[config.mk]
export PLATFORM = asap7
export DESIGN_NAME = kbd_event_queue
export DESIGN_NICKNAME = d
export VERILOG_FILES = /design/src/rtl/kbd_event_queue.sv
export SDC_FILE = /design/constraint.sdc
export NUM_CORES = 1
export LEC_CHECK = 0
export ABC_AREA = 1
export BUFFER_PORTS_ARGS = -buffer_cell BUFx2_ASAP7_75t_R
export CAP_MARGIN = 30
export CORE_ASPECT_RATIO = 0.6
export CORE_MARGIN = 3
export CORE_UTILIZATION = 50
export CORNER = BC
export DETAILED_ROUTE_END_ITERATION = 6
export PLACE_DENSITY = 0.69
export SLEW_MARGIN = 20
export SYNTH_ARGS = -nofsm -noshare
export SYNTH_HDL_FRONTEND = slang
export SYNTH_SLANG_ARGS = --single-unit
[constraint.sdc]
# times in ps, capacitances in fF
create_clock -name clk -period 360 [get_ports clk]
set_input_delay 72 -clock clk [delete_from_list [all_inputs] [get_ports clk]]
set_output_delay 72 -clock clk [all_outputs]
set_load 2 [all_outputs]
[src/rtl/kbd_event_queue.sv]
// Debounced key-event queue feeding the Hack CPU keyboard read port.
// Optional build macro KBD_RELEASE_EVENTS_EN adds release events (16'h8000 | code).
module kbd_event_queue #(
  parameter int DEPTH         = 8,
  parameter int STABLE_CYCLES = 16
) (
  input  logic                     clk,
  input  logic                     resetn,
  input  logic [15:0]              key_code,
  input  logic                     rd_en,
  output logic [15:0]              rd_data,
  output logic                     empty,
  output logic [$clog2(DEPTH):0]   count,
  output logic                     overflow
);

  localparam int AW = $clog2(DEPTH);
  localparam int PW = AW + 1;
  localparam int SW = (STABLE_CYCLES > 1) ? $clog2(STABLE_CYCLES) : 1;
  localparam logic [SW-1:0] STAB_MAX = SW'(STABLE_CYCLES - 1);

  logic [15:0]   r_sample;
  logic [SW-1:0] r_stab;
  logic [15:0]   r_accepted;
  logic [PW-1:0] r_wr_ptr;
  logic [PW-1:0] r_rd_ptr;
  logic          r_overflow;
  logic [15:0]   r_mem [DEPTH];

  logic          w_stable;
  logic          w_change;
  logic          w_accept;
  logic          w_push_req;
  logic [15:0]   w_push_data;
  logic          w_empty;
  logic          w_full;
  logic          w_pop;
  logic          w_push;

  // Stability filter: stab counts consecutive cycles with key_code == sample.
  always_ff @(posedge clk or negedge resetn) begin
    if (!resetn) begin
      r_sample <= '0;
      r_stab   <= '0;
    end else begin
      r_sample <= key_code;
      if (key_code != r_sample)
        r_stab <= '0;
      else if (r_stab != STAB_MAX)
        r_stab <= r_stab + SW'(1);
    end
  end

  assign w_stable = (r_stab == STAB_MAX);
  assign w_change = (r_sample != r_accepted);

`ifdef KBD_RELEASE_EVENTS_EN
  logic [15:0] r_pend;
  logic        r_pend_valid;
  logic        w_pend_load;

  // A pending press blocks acceptance so release/press ordering is preserved.
  assign w_accept = w_stable && w_change && !r_pend_valid;

  always_comb begin
    w_push_req  = 1'b0;
    w_push_data = '0;
    w_pend_load = 1'b0;
    if (r_pend_valid) begin
      w_push_req  = 1'b1;
      w_push_data = r_pend;
    end else if (w_accept) begin
      w_push_req = 1'b1;
      if (r_accepted != 16'd0) begin
        w_push_data = 16'h8000 | r_accepted;
        w_pend_load = (r_sample != 16'd0);
      end else begin
        w_push_data = r_sample;
      end
    end
  end

  always_ff @(posedge clk or negedge resetn) begin
    if (!resetn) begin
      r_pend       <= '0;
      r_pend_valid <= 1'b0;
    end else if (r_pend_valid) begin
      r_pend_valid <= 1'b0;
    end else if (w_pend_load) begin
      r_pend       <= r_sample;
      r_pend_valid <= 1'b1;
    end
  end
`else
  assign w_accept = w_stable && w_change;

  always_comb begin
    w_push_req  = 1'b0;
    w_push_data = '0;
    if (w_accept && (r_sample != 16'd0)) begin
      w_push_req  = 1'b1;
      w_push_data = r_sample;
    end
  end
`endif

  always_ff @(posedge clk or negedge resetn) begin
    if (!resetn)
      r_accepted <= '0;
    else if (w_accept)
      r_accepted <= r_sample;
  end

  // Pointers carry one extra MSB so full and empty are distinguishable.
  assign w_empty = (r_wr_ptr == r_rd_ptr);
  assign w_full  = (r_wr_ptr[AW] != r_rd_ptr[AW]) &&
                   (r_wr_ptr[AW-1:0] == r_rd_ptr[AW-1:0]);
  assign w_pop   = rd_en && !w_empty;
  assign w_push  = w_push_req && (!w_full || w_pop);

  always_ff @(posedge clk or negedge resetn) begin
    if (!resetn) begin
      r_wr_ptr   <= '0;
      r_rd_ptr   <= '0;
      r_overflow <= 1'b0;
    end else begin
      if (w_push)
        r_wr_ptr <= r_wr_ptr + PW'(1);
      if (w_pop)
        r_rd_ptr <= r_rd_ptr + PW'(1);
      if (w_push_req && w_full && !w_pop)
        r_overflow <= 1'b1;
    end
  end

  // Storage is not reset; the pointers alone define valid contents.
  always_ff @(posedge clk) begin
    if (w_push)
      r_mem[r_wr_ptr[AW-1:0]] <= w_push_data;
  end

  assign rd_data  = w_empty ? 16'd0 : r_mem[r_rd_ptr[AW-1:0]];
  assign empty    = w_empty;
  assign count    = r_wr_ptr - r_rd_ptr;
  assign overflow = r_overflow;

endmodule
==> results.md <==
- The required time of the worst setup path is 288 ps.
- The number of clock sinks is 173.
- The maximum vdd drop is between 0.004 and 0.005 V.
- After detailed routing, the total wire length is 3193 µm.
- The share of the Yosys chip area taken by registers is between 30% and 40%.
- The biggest fanout along the worst timing path is 33.
- The power per cell area is 14,010 mW/mm².
- The internal power consumption is between 1500 and 2000 µW.
- In the global route stage, overall resource usage came out at under 10%.
- The area of the die is between 500 and 600 µm².
- Entering global routing, the biggest net connects 56 pins.
- Setup repair after global routing left no endpoint under its margin.
- The worst setup path is launched from a register.
- Before CTS, the worst setup slack after placement is 60.52 ps.
- The first global-routing pass estimated 4885 µm of wire.
- Across all setup checks in the final design, the least slack found is 8.507 ps.
- STA puts the critical path data arrival time at approximately 280 ps.
- The number of ports placed on the die boundary is between 40 and 50.
- For this configuration, the core starts out at a cell density of approximately 52%.
- The number of detailed-routing iterations run before antenna repair is 4.
- The via count of the first global-routing pass was between 8k and 9k.
- In this run the core area contains 48 standard-cell rows.
- The count of buffering cells on the critical path with inverters included is 3.
- The share of total power in combinational logic is about a third.
- The worst slew margin relative to its limit is 42.73%.
- The count of cell types in the netlist is 25.
- The largest single stage delay on the critical path is between 50 and 60 ps.
- Buffers inserted during clock tree synthesis total 17.
- The number of DRC markers after the initial detailed-route iteration is between 150 and 200.
- The via count is roughly 10k.
- On the critical path the largest part of the delay comes from buffers and inverters.
- The total of endpoints with negative setup slack in the final report is 0.
- The pin slew with the least headroom to its limit is around 180 ps.
- For this run, the number of Yosys warnings is 1.
- The leakage power summed over all cells is a little over 0.1 µW.
- Once layout is complete, the utilization of the core stands at ~57%.
- The final-report max-slew violation count was 0.
- The final standard cell count with taps included and fillers excluded is 1,308.
- After global routing the overflow that remains totals 0.
- The flip-flop and latch area is 54.38 µm².
- The net switching power is just over 700 µW.
- The count of nets left with antenna violations once routing finished came out at 0.
- From synthesis to final layout, the design area changed by 8.639%.
- The count of state elements after synthesis is 173.
- The layout has about 1.5k filler cells.
- STA classifies the critical path endpoint as a primary output.
- The hold violation total from the final report is 0.
- Summed over all nets, the half-perimeter wirelength after detailed placement is ~2200 µm.
- The total DRC errors in the routed layout is 0.
- The placed cell count is between 1k and 1.5k.
- After detailed routing, the average wire length per cell comes to approximately 2.4 µm.
- CTS built an H-tree with a depth of 4.
- Timing would allow up to 2845 MHz.
- The final critical path takes up a little over nine tenths of the cycle.
- Port buffering added 40 buffers.
- 0 antenna diodes ended up in the layout.
- Once layout is done, the placed cells without fillers occupy roughly 160 µm².
- The maximum root-to-sink buffer count is 2.
- Sequential cells account for between 30% and 40% of the total power.
- The worst hold path class is in -> reg.
- Among all stages on the critical path, the largest delay is contributed by DFFASRHQNx1.
- The signal on the critical path passes through BUFx4f > NAND2x2 > BUFx3 > OA211x2 > AOI221x1 > BUFx2.
- The weighted congestion reported at the end of routability-driven placement is 0.5681.
- Net switching is a little under a third of the power.
- The floorplan step set the die height to 19.45 µm.
- The vias per cell is ~7.5.
- The sum of negative setup slack is 0 ps.
- The tool flagged a number of max-cap violations equal to 0.
- The worst setup path is of the reg -> out kind.
- The final layout contains between 1k and 1.5k nets.
- The clock-pin slew on the worst setup and hold paths is about 11 ps.
- The cell area after technology mapping is approximately 150 µm².
- The run finished with clean final reports.
- After floorplanning, the core was sized to cover between 200 and 300 µm².
- The standard cell area after detailed placement is 155.8 µm².
- The worst-case clock skew is roughly 6 ps.
- The clock root buffer is BUFx8.
- Synthesis produced a netlist whose cell count is 1,148.
- The CTS tree is built.
- The mean area per synthesized cell is 0.1313 µm².
- The multi-input combinational cells in the finished layout cover a total of about 82 µm².
- The later pin in the worst-skew pair is clocked with a latency of a little over 60 ps.
- The clock network is responsible for approximately 38% of the overall power.
- Measured along the x axis, the die boundary spans between 20 and 30 µm.
- The post-route netlist has about 17% of its cells at a drive strength greater than 1.
- The worst path needs 351.5 ps of the cycle, external delays included.
repair_timing:
item,in CTS,in global routing
setup endpoints to repair,5,16
resized for setup,0,4
hold endpoints to repair,0,0
hold buffers,0,0
setup buffers,4,2
power groups by stage:
stage	registers, µW	clock network, µW	logic [µW]
floorplan	712	0	544
CTS	702	870	721
global placement	728	0	698
global route	701	892	763
finish	701	867	726
detailed placement	729	0	697
kinds of logic after synthesis:
kind of cell               Yosys count  share of synthesized area, %
and+or+nand+nor                    390                         29.39
buffers and inverters              270                         9.616
AOI/OAI and AO/OA                  265                         19.61
DFF                                173                         36.08
xor gates and xnor gates            47                         5.001
adders and majority gates            2                        0.2709
other                                1                       0.02902
synth_stat cells (all sizes together):
cell / number / area [µm²]
AND2: 9 / 0.7873
AND3: 15 / 1.312
AND4: 10 / 1.021
AO21: 83 / 7.261
AOI21: 3 / 0.3499
AOI22: 2 / 0.2916
AOI221: 11 / 2.245
BUF: 88 / 6.532
DFFASRHQN: 45 / 17.06
DFFHQN: 128 / 37.32
FA: 2 / 0.4082
INV: 182 / 7.961
NAND2: 191 / 16.71
NAND3: 130 / 20.85
NOR2: 34 / 3.324
NOR3: 1 / 0.2916
OA21: 1 / 0.1021
OA211: 32 / 3.732
OA22: 2 / 0.2916
OAI21: 131 / 15.28
TIEHI: 1 / 0.04374
XNOR2: 23 / 3.689
XOR2: 24 / 3.849
per-stage QoR:
stage	total power [µW]	hold WS, ps
3_3_place_gp	1426	42.44
4_1_cts	2293	10.33
5_1_grt	2356	8.494
2_1_floorplan	1256	41.79
6_report	2294	11.99
3_5_place_dp	1426	42.81
final timing paths:
kind / slack (ps) / depth (start not counted) / endpoint / start
worst max-delay path: 9 / 6 / rd_data[13] / r_rd_ptr[0]
worst min-delay path: 12 / 1 / r_sample[11] / key_code[11]
worst max register to register: 25 / 8 / r_wr_ptr[0] / r_rd_ptr[0]
worst min register to register: 43 / 3 / r_mem[1][0] / r_mem[1][0]
max in group asynchronous: 278 / 1 / r_sample[3] / resetn
min in group asynchronous: 29 / 1 / r_accepted[9] / resetn
sequential cells by signal, summed over array words and instances, names as in the netlist:
register and cells:
r_mem 128, r_rd_ptr 4, r_wr_ptr 4, r_stab 4
r_accepted 16, overflow 1, r_sample 16
final cells by class:
type | count | share of cell area (%)
clock buffers | 26 | 4.292
clock inverters | 5 | 0.1870
inverters | 182 | 4.871
multi-input cells | 704 | 50.07
flip-flops and latches | 173 | 33.21
well taps | 96 | 1.710
tie cells | 45 | 1.202
repair buffers | 77 | 4.452
metal layers:
layer / vias up / GRT usage (%) / wire, µm
M1: 3725 / - / -
M2: 5543 / 17.36 / 1334
M3: 529 / 12.99 / 1476
M4: 53 / 2.089 / 322
M5: 0 / 1.475 / 59
M6: 0 / 0 / 0
M7: - / 0 / 0
cell usage in the layout (no fill, tap or decap), types with 2 or more instances in the layout:
cell	count
AND2x2	9
AND3x1	15
AND4x1	10
AO21x1	83
AOI21x1	3
AOI221x1	11
AOI22x1	2
BUFx16f	16
BUFx2	42
BUFx24	4
BUFx3	27
BUFx4f	5
BUFx6f	7
DFFASRHQNx1	45
DFFHQNx1	128
FAx1	2
INVx1	182
INVx2	3
INVx3	2
NAND2x1	190
NAND3x1	129
NOR2x1	28
NOR2x2	6
OA211x2	32
OA22x2	2
OAI21x1	131
TIEHIx1	45
XNOR2x2	23
XOR2x2	24
No activity file was read; power rests on OpenSTA's default activity.
